## config.mk

```make
export PLATFORM = asap7
export DESIGN_NAME = fetch_unit_flat
export DESIGN_NICKNAME = d
export VERILOG_FILES = /design/src/rtl/fetch_unit_pkg.sv /design/src/rtl/fetch_unit_if.sv /design/src/rtl/fetch_unit_fifo.sv /design/src/rtl/fetch_unit.sv /design/src/flat_wrapper.sv
export SDC_FILE = /design/constraint.sdc
export NUM_CORES = 1
export LEC_CHECK = 0
export BUFFER_PORTS_ARGS = -buffer_cell BUFx3_ASAP7_75t_R
export CAP_MARGIN = 0
export CORE_MARGIN = 1
export CORE_UTILIZATION = 53
export CORNER = BC
export CTS_BUF_LIST = BUFx4_ASAP7_75t_R BUFx8_ASAP7_75t_R BUFx16f_ASAP7_75t_R
export DETAILED_ROUTE_END_ITERATION = 16
export HOLD_SLACK_MARGIN = 12.0
export PLACE_DENSITY = 0.78
export REMOVE_ABC_BUFFERS = 1
export SYNTH_ARGS = -nofsm -noshare
export SYNTH_HDL_FRONTEND = slang
export SYNTH_SLANG_ARGS = --single-unit
```

## constraint.sdc

```tcl
# times in ps, capacitances in fF
create_clock -name clk -period 200 [get_ports clk]
set_clock_uncertainty 10 [all_clocks]
set_input_delay 40 -clock clk [delete_from_list [all_inputs] [get_ports clk]]
set_output_delay 40 -clock clk [all_outputs]
set_load 2 [all_outputs]
```

## src/rtl/fetch_unit_pkg.sv

```systemverilog
// Shared definitions for the instruction fetch stage: constants, the fetch
// FSM encoding and the {instr, pc} packet handed to the decoder.
package fetch_unit_pkg;

  localparam logic [31:0] NOP_INSTR        = 32'h0000_0013;
  localparam logic [31:0] DEFAULT_RESET_PC = 32'h0000_0000;
  localparam int          FETCH_PKT_W      = 64;

  typedef enum logic {
    RST_HOLD = 1'b0,
    RUN      = 1'b1
  } fetch_state_t;

  typedef struct packed {
    logic [31:0] instr;
    logic [31:0] pc;
  } fetch_pkt_t;

  // Force a fetch address onto a word boundary.
  function automatic logic [31:0] align_pc(input logic [31:0] pc);
    return pc & ~32'h0000_0003;
  endfunction

endpackage

```

## src/rtl/fetch_unit_if.sv

```systemverilog
// Bus bundle of the fetch stage: instruction-memory request/response,
// redirect input and the decoder-facing instruction stream.
//
// Handshake rules: a transfer happens on a rising clock edge where both
// valid and ready are high. A request valid may be withdrawn before it is
// accepted; the memory samples imem_req_addr only on valid&ready. Memory
// responses have no ready: imem_rsp_valid returns one word per cycle, in
// request order, at least one cycle after acceptance. Redirect is a
// single-cycle pulse sampled at the clock edge.
interface fetch_unit_if;
  logic        imem_req_valid;
  logic        imem_req_ready;
  logic [31:0] imem_req_addr;
  logic        imem_rsp_valid;
  logic [31:0] imem_rsp_data;
  logic        redirect_valid;
  logic [31:0] redirect_pc;
  logic        instr_valid;
  logic        instr_ready;
  logic [31:0] instr_out;
  logic [31:0] pc_out;

  modport master (
    output imem_req_valid, imem_req_addr, instr_valid, instr_out, pc_out,
    input  imem_req_ready, imem_rsp_valid, imem_rsp_data,
           redirect_valid, redirect_pc, instr_ready
  );

  modport slave (
    input  imem_req_valid, imem_req_addr, instr_valid, instr_out, pc_out,
    output imem_req_ready, imem_rsp_valid, imem_rsp_data,
           redirect_valid, redirect_pc, instr_ready
  );
endinterface

```

## src/rtl/fetch_unit_fifo.sv

```systemverilog
// fetch_fifo: small synchronous FIFO with push, pop, flush and occupancy.
// DEPTH must be a power of two (>= 2). A pop on an empty FIFO is ignored;
// a push on a full FIFO is accepted only when a pop frees a slot in the same
// cycle. Flush empties the FIFO and overrides push/pop.
module fetch_fifo #(
  parameter int W     = 32,
  parameter int DEPTH = 2
) (
  input  logic                   i_clk,
  input  logic                   i_rst_n,
  input  logic                   i_push,
  input  logic [W-1:0]           i_data,
  input  logic                   i_pop,
  input  logic                   i_flush,
  output logic [W-1:0]           o_data,
  output logic [$clog2(DEPTH):0] o_count
);
  localparam int AW = $clog2(DEPTH);

  logic [W-1:0]  r_mem [DEPTH];
  logic [AW-1:0] r_wr_ptr;
  logic [AW-1:0] r_rd_ptr;
  logic [AW:0]   r_count;
  logic          w_empty;
  logic          w_full;
  logic          w_do_push;
  logic          w_do_pop;

  assign w_empty   = (r_count == '0);
  assign w_full    = (r_count == (AW+1)'(DEPTH));
  assign w_do_pop  = i_pop && !w_empty;
  assign w_do_push = i_push && (!w_full || w_do_pop);

  assign o_data  = r_mem[r_rd_ptr];
  assign o_count = r_count;

  // Storage write; contents need no reset because count gates visibility.
  always_ff @(posedge i_clk) begin
    if (w_do_push && !i_flush) begin
      r_mem[r_wr_ptr] <= i_data;
    end
  end

  // Pointer and occupancy bookkeeping.
  always_ff @(posedge i_clk or negedge i_rst_n) begin
    if (!i_rst_n) begin
      r_wr_ptr <= '0;
      r_rd_ptr <= '0;
      r_count  <= '0;
    end else if (i_flush) begin
      r_wr_ptr <= '0;
      r_rd_ptr <= '0;
      r_count  <= '0;
    end else begin
      if (w_do_push) r_wr_ptr <= r_wr_ptr + AW'(1);
      if (w_do_pop)  r_rd_ptr <= r_rd_ptr + AW'(1);
      r_count <= r_count + (AW+1)'(w_do_push) - (AW+1)'(w_do_pop);
    end
  end

endmodule

```

## src/rtl/fetch_unit.sv

```systemverilog
// fetch_unit: instruction fetch stage. Keeps the PC, issues word requests to
// instruction memory under a credit limit of FIFO_DEPTH, buffers returned
// words with their PCs and streams {instr, pc} to decode. Redirects flush the
// buffer and mark in-flight requests for discard.
// Optional build macro: FETCH_PERF_EN adds perf_fetch_cnt / perf_stall_cnt.
module fetch_unit
  import fetch_unit_pkg::*;
#(
  parameter logic [31:0] RESET_PC   = DEFAULT_RESET_PC,
  parameter int          FIFO_DEPTH = 2
) (
  input  logic          clk,
  input  logic          rst_n,
  fetch_unit_if.master  bus,
  output fetch_state_t  dbg_state
`ifdef FETCH_PERF_EN
  ,
  output logic [31:0]   perf_fetch_cnt,
  output logic [31:0]   perf_stall_cnt
`endif
);
  localparam int CW = $clog2(FIFO_DEPTH) + 1;
  localparam logic [CW:0] DEPTH_L = (CW+1)'(FIFO_DEPTH);

  logic         r_sync1;
  logic         r_sync2;
  logic         w_rst_n;

  fetch_state_t r_state;
  logic [31:0]  r_pc;
  logic [CW-1:0] r_outstanding;
  logic [CW-1:0] r_discard;
  logic [31:0]  r_pc_last;

  logic         w_accept;
  logic         w_rsp;
  logic         w_keep;
  logic         w_pop;
  logic         w_flush;
  logic         w_ifq_empty;
  logic         w_ifq_full;
  logic         w_ifq_push;
  logic [CW-1:0] w_ifq_count;
  logic [CW-1:0] w_sq_count;
  logic [31:0]  w_sq_head;
  logic [CW-1:0] w_out_next;
  logic [CW:0]  w_occupancy;
  fetch_pkt_t   w_ifq_in;
  fetch_pkt_t   w_head;

  // Reset synchronizer: assert immediately, release two edges later.
  always_ff @(posedge clk or negedge rst_n) begin
    if (!rst_n) begin
      r_sync1 <= 1'b0;
      r_sync2 <= 1'b0;
    end else begin
      r_sync1 <= 1'b1;
      r_sync2 <= r_sync1;
    end
  end
  assign w_rst_n = r_sync2;

  assign w_flush     = bus.redirect_valid;
  assign w_rsp       = bus.imem_rsp_valid;
  assign w_ifq_empty = (w_ifq_count == '0);
  assign w_ifq_full  = (w_ifq_count == CW'(FIFO_DEPTH));
  assign w_pop       = !w_ifq_empty && bus.instr_ready;

  // Credit counts the buffer slot freed by this cycle's pop so a depth-2
  // buffer with 1-cycle memory can sustain one instruction per cycle; the
  // invariant outstanding + buffered <= FIFO_DEPTH still holds after the edge.
  assign w_occupancy = {1'b0, r_outstanding} + {1'b0, w_ifq_count}
                     - {{CW{1'b0}}, w_pop};

  assign bus.imem_req_valid = (r_state == RUN) && !bus.redirect_valid
                            && (w_occupancy < DEPTH_L);
  assign bus.imem_req_addr  = r_pc;
  assign w_accept           = bus.imem_req_valid && bus.imem_req_ready;

  // A response is kept only when nothing is pending discard, no redirect is
  // squashing this cycle, and an accepted address is on record for it.
  assign w_keep     = w_rsp && (r_discard == '0) && !w_flush && (w_sq_count != '0);
  assign w_ifq_push = w_keep;
  assign w_ifq_in   = '{instr: bus.imem_rsp_data, pc: w_sq_head};

  assign w_out_next = r_outstanding + CW'(w_accept) - CW'(w_rsp);

  // Shadow queue of accepted fetch addresses, popped by kept responses.
  fetch_fifo #(
    .W     (32),
    .DEPTH (FIFO_DEPTH)
  ) u_pc_queue (
    .i_clk   (clk),
    .i_rst_n (w_rst_n),
    .i_push  (w_accept),
    .i_data  (r_pc),
    .i_pop   (w_keep),
    .i_flush (w_flush),
    .o_data  (w_sq_head),
    .o_count (w_sq_count)
  );

  // Instruction buffer feeding the decoder.
  fetch_fifo #(
    .W     (FETCH_PKT_W),
    .DEPTH (FIFO_DEPTH)
  ) u_instr_fifo (
    .i_clk   (clk),
    .i_rst_n (w_rst_n),
    .i_push  (w_ifq_push),
    .i_data  (w_ifq_in),
    .i_pop   (w_pop),
    .i_flush (w_flush),
    .o_data  (w_head),
    .o_count (w_ifq_count)
  );

  // Fetch FSM with PC, outstanding-request and discard counters.
  always_ff @(posedge clk or negedge w_rst_n) begin
    if (!w_rst_n) begin
      r_state       <= RST_HOLD;
      r_pc          <= RESET_PC;
      r_outstanding <= '0;
      r_discard     <= '0;
    end else begin
      r_outstanding <= w_out_next;
      case (r_state)
        RST_HOLD: begin
          r_state <= RUN;
          if (bus.redirect_valid) r_pc <= align_pc(bus.redirect_pc);
        end
        RUN: begin
          if (bus.redirect_valid) begin
            r_pc      <= align_pc(bus.redirect_pc);
            r_discard <= w_out_next;
          end else begin
            if (w_accept) r_pc <= r_pc + 32'd4;
            if (w_rsp && (r_discard != '0)) r_discard <= r_discard - CW'(1);
          end
        end
        default: r_state <= RST_HOLD;
      endcase
    end
  end

  // Remember the last presented PC so pc_out holds while the buffer is empty.
  always_ff @(posedge clk or negedge w_rst_n) begin
    if (!w_rst_n) begin
      r_pc_last <= 32'h0;
    end else if (!w_ifq_empty) begin
      r_pc_last <= w_head.pc;
    end
  end

  assign bus.instr_valid = !w_ifq_empty;
  assign bus.instr_out   = w_ifq_empty ? NOP_INSTR : w_head.instr;
  assign bus.pc_out      = w_ifq_empty ? r_pc_last : w_head.pc;
  assign dbg_state       = r_state;

`ifdef FETCH_PERF_EN
  logic [31:0] r_perf_fetch;
  logic [31:0] r_perf_stall;

  // Delivered-instruction and decoder-starvation counters.
  always_ff @(posedge clk or negedge w_rst_n) begin
    if (!w_rst_n) begin
      r_perf_fetch <= 32'h0;
      r_perf_stall <= 32'h0;
    end else begin
      if (w_pop) r_perf_fetch <= r_perf_fetch + 32'd1;
      if ((r_state == RUN) && bus.instr_ready && w_ifq_empty)
        r_perf_stall <= r_perf_stall + 32'd1;
    end
  end

  assign perf_fetch_cnt = r_perf_fetch;
  assign perf_stall_cnt = r_perf_stall;
`endif

endmodule

```

## src/flat_wrapper.sv

```systemverilog
// flat-port wrapper written by rule: the top's interface ports become plain ports
module fetch_unit_flat import fetch_unit_pkg::*;
#(
  parameter logic [31:0] RESET_PC   = DEFAULT_RESET_PC,
  parameter int          FIFO_DEPTH = 2
)
  (clk, rst_n, dbg_state, bus_imem_req_valid, bus_imem_req_addr, bus_instr_valid, bus_instr_out, bus_pc_out, bus_imem_req_ready, bus_imem_rsp_valid, bus_imem_rsp_data, bus_redirect_valid, bus_redirect_pc, bus_instr_ready);
  fetch_unit_if bus_i ();
  input  logic clk;
  input  logic rst_n;
  output fetch_state_t dbg_state;
  output wire logic [$bits(bus_i.imem_req_valid)-1:0] bus_imem_req_valid;
  output wire logic [$bits(bus_i.imem_req_addr)-1:0] bus_imem_req_addr;
  output wire logic [$bits(bus_i.instr_valid)-1:0] bus_instr_valid;
  output wire logic [$bits(bus_i.instr_out)-1:0] bus_instr_out;
  output wire logic [$bits(bus_i.pc_out)-1:0] bus_pc_out;
  input wire logic [$bits(bus_i.imem_req_ready)-1:0] bus_imem_req_ready;
  input wire logic [$bits(bus_i.imem_rsp_valid)-1:0] bus_imem_rsp_valid;
  input wire logic [$bits(bus_i.imem_rsp_data)-1:0] bus_imem_rsp_data;
  input wire logic [$bits(bus_i.redirect_valid)-1:0] bus_redirect_valid;
  input wire logic [$bits(bus_i.redirect_pc)-1:0] bus_redirect_pc;
  input wire logic [$bits(bus_i.instr_ready)-1:0] bus_instr_ready;
  assign bus_imem_req_valid = bus_i.imem_req_valid;
  assign bus_imem_req_addr = bus_i.imem_req_addr;
  assign bus_instr_valid = bus_i.instr_valid;
  assign bus_instr_out = bus_i.instr_out;
  assign bus_pc_out = bus_i.pc_out;
  assign bus_i.imem_req_ready = bus_imem_req_ready;
  assign bus_i.imem_rsp_valid = bus_imem_rsp_valid;
  assign bus_i.imem_rsp_data = bus_imem_rsp_data;
  assign bus_i.redirect_valid = bus_redirect_valid;
  assign bus_i.redirect_pc = bus_redirect_pc;
  assign bus_i.instr_ready = bus_instr_ready;
  fetch_unit #(.RESET_PC(RESET_PC), .FIFO_DEPTH(FIFO_DEPTH)) u_core (.clk(clk), .rst_n(rst_n), .bus(bus_i), .dbg_state(dbg_state));
endmodule
```

==> flow_metrics.py, run 1 <==
metrics = {
    "grt": {
        "grtUsageTotal": 0.1279,
        "overflow": 0,
        "grt_pass1_wl_um": 6948,
        "grt_max_degree": 47,
        "grt_pass1_vias": 13840,
    },
    "synthesis": {
        "yosys.area.top_type_share": 0.2973,
        "netlist_area_um2": 180.5,
        "postSynth.asyncResetShare": 0.2950,
        "synth-seq-cells": 261,
        "post-synth-top-area-cell": "DFFHQNx1",
        "synth-main-ff-cell": "DFFHQNx1",
        "yosysSeqAreaShare": 0.4590,
        "synth_area_leaders": "DFFHQNx1 30%, DFFASRHQNx1 16%, AO21x1 6.7%",
        "yosysMostFrequentCell": "DFFHQNx1",
        "synth_cell_types": 42,
        "yosysWarnings": 1,
        "synthTopCellsByCount": "184 x DFFHQNx1, 139 x AO21x1, 139 x INVx1",
        "synthCells": 1324,
        "syn_avg_cell_area_um2": 0.1363,
    },
    "sta": {
        "period_share": 1.438,
        "period_needed_ps": 287.5,
        "worst_pin_slew_ps": 89.90,
        "hold_viol_final": 0,
        "setup_ws_ps": -87.54,
        "whs_ps": 15.01,
        "slew_headroom": 0.7191,
        "tns_ps": -11042,
        "rsz0062_at_grt": "true",
        "maxClockFrequency_mhz": 3478,
        "maxSlewViolCount": 0,
        "setup_viol": 317,
    },
    "floorplanning": {
        "fp.dieW_um": 20.45,
        "pin_count": 169,
        "row_count": 68,
        "initial_core_util": 0.5338,
        "core_um2": 338.1,
        "dieArea_um2": 418.3,
        "die_h_um": 20.45,
    },
    "setup_path": {
        "crit_slowest_cell": "DFFASRHQNx1",
        "start_kind": "flip-flop",
        "cp_data_arrival_time_ps": 238,
        "max_stage_delay_ps": 46,
        "criticalPathCategory": "flip-flop to output port",
        "endpoint_kind": "output port",
        "cp_num_buf_inv": 3,
        "crit_family": "buffers and inverters",
        "path_max_fanout": 9,
        "required_ps": 150,
        "crit_chain": "BUFx6f, BUFx12f, NAND2x1, OA211x2, AO21x1, BUFx3",
    },
    "placement": {
        "placed_area_um2": 207.8,
        "dpl_worst_slack_ps": -19.82,
        "dpl.hpwl_um": 2632,
        "io_buffer_count": 164,
        "place_congestion": 0.5586,
        "dp.cells": 1725,
    },
    "finish": {
        "fillCellCount": 1421,
        "antenna_cells": 0,
        "syn_to_final_growth_pct": 40.03,
        "layoutNonFillerInstCount": 2157,
        "design_area_um2": 252.7,
        "seq_area_um2": 82.84,
        "multi_input_area_um2": 84.51,
        "drive_above_1_share": 0.5186,
        "fin_nets": 2067,
    },
    "route": {
        "ant_nets": 0,
        "first_iter_violations": 271,
        "vias": 15080,
        "drt_wl_total_um": 4681,
        "drt_first_pass_iters": 4,
        "drc": 0,
        "post_drt_wl_per_cell_um": 2.170,
        "routed_via_density": 6.989,
    },
    "cts": {
        "clockBufferDepth": 3,
        "cts_tree": "done",
        "cts.htree.levels": 1,
        "clockRootBuffer": "BUFx4",
        "clk_pin_slew_ps": 13,
        "cts_sinks": 261,
        "cts_made_buffers": 30,
        "clk_latency_ps": 76,
    },
    "pwr": {
        "leakage_nw": 174.2,
        "powerDensity_nw_per_um2": 30520,
        "peakVddDrop_uv": 9758,
    },
    "min_path": {
        "hold_path_class": "primary input to flip-flop",
    },
    "outcome": {
        "outcome": "finished, violations left",
        "violations": "negative setup slack",
    },
    "run": {
        "cap_violations": 0,
    },
}
==> metal layers <==
| layer | routed length [um] | GRT usage |
|---|---|---|
| M2 | 1587 | 0.2961 |
| M3 | 2386 | 0.2756 |
| M4 | 582 | 0.02624 |
| M5 | 124 | 0.02145 |
| M6 | 0 | 0 |
| M7 | 0 | 0 |
==> stage by stage <==
stage | util | power (mW)
2_1_floorplan | - | 5.047
3_3_place_gp | 0.6146 | 5.683
3_5_place_dp | 0.6146 | 5.721
4_1_cts | 0.7323 | 7.628
5_1_grt | 0.7475 | 7.902
6_report | 0.7475 | 7.712
==> repair_timing <==
item                                    CTS  global route
hold buffers                            258             2
pin swaps                                40            15
endpoints found under the hold margin   107             2
setup buffers                            69            17
cloned                                   22            15
resized for setup                       166            48
endpoints found under the setup margin  282           317
==> registers in the layout, summed over array words and instances (netlist names) <==
name                          count
u_core.r_sync2                    1
u_core.u_pc_queue.o_count         2
u_core.bus.imem_req_addr         30
u_core.r_discard                  2
u_core.u_instr_fifo.r_wr_ptr      1
u_core.r_outstanding              2
u_core.u_instr_fifo.r_mem       124
u_core.u_pc_queue.r_rd_ptr        1
u_core.u_instr_fifo.r_rd_ptr      1
u_core.r_sync1                    1
u_core.u_pc_queue.r_wr_ptr        1
u_core.u_pc_queue.r_mem          60
u_core.r_pc_last                 32
u_core.dbg_state                  1
u_core.u_instr_fifo.o_count       2
==> final timing paths <==
path	slack, ps	to	cells after the start	startpoint
setup / recovery	-88	bus_pc_out[28]	6	u_core.u_instr_fifo.r_rd_ptr
setup reg to reg	-35	u_core.u_pc_queue.r_mem[1][12]	9	u_core.u_instr_fifo.o_count[0]
hold reg to reg	23	u_core.r_sync2	1	u_core.r_sync1
max in group asynchronous	80	u_core.u_instr_fifo.r_rd_ptr	2	u_core.r_sync2
min in group asynchronous	24	u_core.r_sync2	8	rst_n
hold / removal	15	u_core.bus.imem_req_addr[7]	7	bus_redirect_pc[7]
==> where the power goes <==
part	leakage [nW]	switching [mW]	internal [mW]	total, mW
registers	34.5	0.420	2.98	3.40
clock network	6.39	0.707	0.934	1.64
logic	133	1.17	1.50	2.67
==> kinds of logic (layout without fill, tap and decap cells) <==
family	Yosys count	count (layout)	share of synthesized area
flip-flops	261	261	0.4590
AND/OR/NAND/NOR	345	349	0.1726
AO/OA/AOI/OAI	457	457	0.2786
other	2	81	0.0004847
XOR/XNOR	3	3	0.002666
buffers and inverters	256	870	0.08652
==> layout make-up <==
cell class / count / area share
clock inverters: 6 / 0.001500
inverters: 140 / 0.02671
well taps: 136 / 0.01569
flip-flops and latches: 261 / 0.3278
repair buffers: 674 / 0.2507
tie cells: 81 / 0.01402
multi-input cells: 809 / 0.3344
clock buffers: 50 / 0.02914
==> worst reg2reg max path, delay by kind of cell, from the launching register on <==
kind	cells	stage delay (ps)
AOI/OAI and AO/OA	3	52
buffers and inverters	4	74
DFF	1	45
and+or+nand+nor	2	47
==> cells in the final DEF (no fill, tap or decap), types with 35 or more instances in the layout <==
cell type	instances
INVx1	107
NOR2x1	66
DFFHQNx1	184
TIEHIx1	79
AND2x2	69
AO21x1	138
NAND2x1	93
AND3x1	35
DFFASRHQNx1	77
BUFx3	304
OA211x2	65
AOI21x1	96
OA21x2	76
BUFx2	261
BUFx6f	79
(Power assumes the default switching activity.)
==> inputs of run 2 (changes only) <==
--- a/config.mk
+++ b/config.mk
@@ -8,12 +8,12 @@
 export BUFFER_PORTS_ARGS = -buffer_cell BUFx3_ASAP7_75t_R
 export CAP_MARGIN = 0
 export CORE_MARGIN = 1
-export CORE_UTILIZATION = 53
+export CORE_UTILIZATION = 45
 export CORNER = BC
 export CTS_BUF_LIST = BUFx4_ASAP7_75t_R BUFx8_ASAP7_75t_R BUFx16f_ASAP7_75t_R
 export DETAILED_ROUTE_END_ITERATION = 16
 export HOLD_SLACK_MARGIN = 12.0
-export PLACE_DENSITY = 0.78
+export PLACE_DENSITY = 0.66
 export REMOVE_ABC_BUFFERS = 1
 export SYNTH_ARGS = -nofsm -noshare
 export SYNTH_HDL_FRONTEND = slang
==> constraint.sdc (replaced) <==
# times in ps, capacitances in fF
create_clock -name clk -period 370 [get_ports clk]
set_clock_uncertainty 10 [all_clocks]
set_input_delay 74 -clock clk [delete_from_list [all_inputs] [get_ports clk]]
set_output_delay 74 -clock clk [all_outputs]
set_load 2 [all_outputs]
==> flow_metrics.py, run 2 (synthesis results as in run 1) <==
metrics = {
    "grt": {
        "grt_pass1_vias": 11730,
        "grt_pass1_wl_um": 6023,
        "grtUsageTotal": 0.09444,
        "grt_max_degree": 62,
        "overflow": 0,
    },
    "setup_path": {
        "start_kind": "flip-flop",
        "setup.worst_path.start": "u_core.u_instr_fifo.o_count[0]",
        "required_ps": 286,
        "r2r-end": "u_core.bus.imem_req_addr[17]",
        "criticalPathCategory": "flip-flop to output port",
        "endpoint_kind": "output port",
        "reg2reg_from": "u_core.dbg_state",
        "reg2reg_slack_ps": 91,
        "cp_data_arrival_time_ps": 271,
        "r2r_cells": 6,
        "cp-endpoint": "bus_pc_out[23]",
        "path_max_fanout": 47,
    },
    "finish": {
        "post-route-util": 0.5418,
        "drive_above_1_share": 0.3729,
        "largest_reg_flops": 124,
        "antenna_cells": 0,
        "layout_common_cells": "190 x BUFx3, 184 x DFFHQNx1, 139 x INVx1, 139 x AO21x1, 117 x BUFx2",
        "layout_commonest_cell": "BUFx3",
        "top_regs": "u_core.u_instr_fifo.r_mem: 124 flops, u_core.u_pc_queue.r_mem: 60 flops, u_core.r_pc_last: 32 flops",
        "regMostFlops": "u_core.u_instr_fifo.r_mem",
        "syn_to_final_growth_pct": 18.23,
        "fin_nets": 1706,
    },
    "floorplanning": {
        "dieArea_um2": 485.1,
        "die_h_um": 22.03,
        "row_count": 73,
        "initial_core_util": 0.4583,
        "core_um2": 393.8,
        "pin_count": 169,
        "fp.dieW_um": 22.03,
    },
    "cts": {
        "clockBufferDepth": 3,
        "clockRootBuffer": "BUFx4",
        "cts_tree": "done",
        "clk_latency_ps": 76,
        "clk_pin_slew_ps": 13,
        "cts_sinks": 261,
        "cts.htree.levels": 1,
        "cts_made_buffers": 31,
    },
    "route": {
        "vias": 12780,
        "post_drt_wl_per_cell_um": 2.112,
        "wl_m2_um": 1557,
        "dr_wl_m3_um": 1807,
        "drt_first_pass_iters": 4,
        "drc": 0,
        "drt_wl_total_um": 3815,
        "first_iter_violations": 238,
        "routed_via_density": 7.076,
        "wl_m4_um": 353,
        "ant_nets": 0,
    },
    "pwr": {
        "peakVddDrop_uv": 5049,
        "leakage_nw": 129.9,
        "powerDensity_nw_per_um2": 18320,
    },
    "sta": {
        "period_needed_ps": 355.3,
        "maxSlewViolCount": 0,
        "hold_viol_final": 0,
        "period_share": 0.9602,
        "rsz0062_at_grt": "false",
        "slew_headroom": 0.4561,
        "setup_viol": 0,
        "whs_ps": 18.87,
        "maxClockFrequency_mhz": 2815,
        "worst_pin_slew_ps": 174.1,
    },
    "placement": {
        "place_congestion": 0.5233,
        "dpl.hpwl_um": 2501,
        "io_buffer_count": 164,
    },
    "run": {
        "cap_violations": 0,
    },
    "min_path": {
        "hold_path_class": "primary input to flip-flop",
    },
    "outcome": {
        "outcome": "complete, no violations",
    },
}
[run 2: cell count changes in the layout (fill, tap and decap cells not counted), sizes merged]
cell / before / now
INV: 146 / 145
AND3: 41 / 37
BUF: 724 / 368
[run 2: layout make-up]
type                            instances  area, um^2
Clock inverter                          5      0.2770
Timing Repair Buffer                  316       26.43
Clock buffer                           52       7.786
Tap cell                              146       4.257
Multi-Input combinational cell        805       82.06
Fill cell                            2108       180.4
Inverter                              140       6.182
Tie cell                               81       3.543
Sequential cell                       261       82.84
[run 2: report_power, final]
group / internal (mW) / leakage [nW] / switching [mW]
sequential: 1.61 / 34.5 / 0.262
clock: 0.533 / 6.69 / 0.380
combinational: 0.619 / 88.7 / 0.505
[run 2: worst min path at each step]
stage	start	endpoint	slack (ps)	cells after the start
3_5_place_dp	u_core.r_sync1	u_core.r_sync2	22	1
6_report	bus_redirect_pc[30]	u_core.bus.imem_req_addr[30]	19	4
2_1_floorplan	u_core.r_sync1	u_core.r_sync2	21	1
5_1_grt	bus_redirect_pc[30]	u_core.bus.imem_req_addr[30]	14	4
3_3_place_gp	u_core.r_sync1	u_core.r_sync2	21	1
4_1_cts	bus_redirect_pc[13]	u_core.bus.imem_req_addr[13]	12	4
[run 2: per-stage QoR]
stage,std cells,setup WS (ps),power (mW),TNS (ps),cell area [um^2]
3_3_place_gp,1630,59.02,2.992,0,196.6
4_1_cts,1799,11.77,3.927,0,212.8
5_1_grt,1806,0.9511,4.036,0,213.4
2_1_floorplan,1287,-139.4,2.728,-18165,174.5
6_report,1806,14.72,3.909,0,213.4
3_5_place_dp,1630,58.59,3.005,0,196.6
[run 2: what timing repair did]
item	CTS	global route
hold buffers	110	7
hold endpoints to repair	96	7
setup endpoints to repair	19	13
setup buffers	2	0
pin swaps	0	1
resized for setup	0	3
[run 2: layer usage]
metal	global-route usage	share of wire
M2	0.2290	0.41
M3	0.1896	0.47
M4	0.02392	0.093
M5	0.01818	0.025
M6	0	0
M7	0	0
[run 2: critical path: stages (launching register included)]
cell         delay, ps
DFFASRHQNx1         43
AND2x2              20
INVx2               11
BUFx6f              20
OA211x2             46
AO21x1              19
BUFx3               16
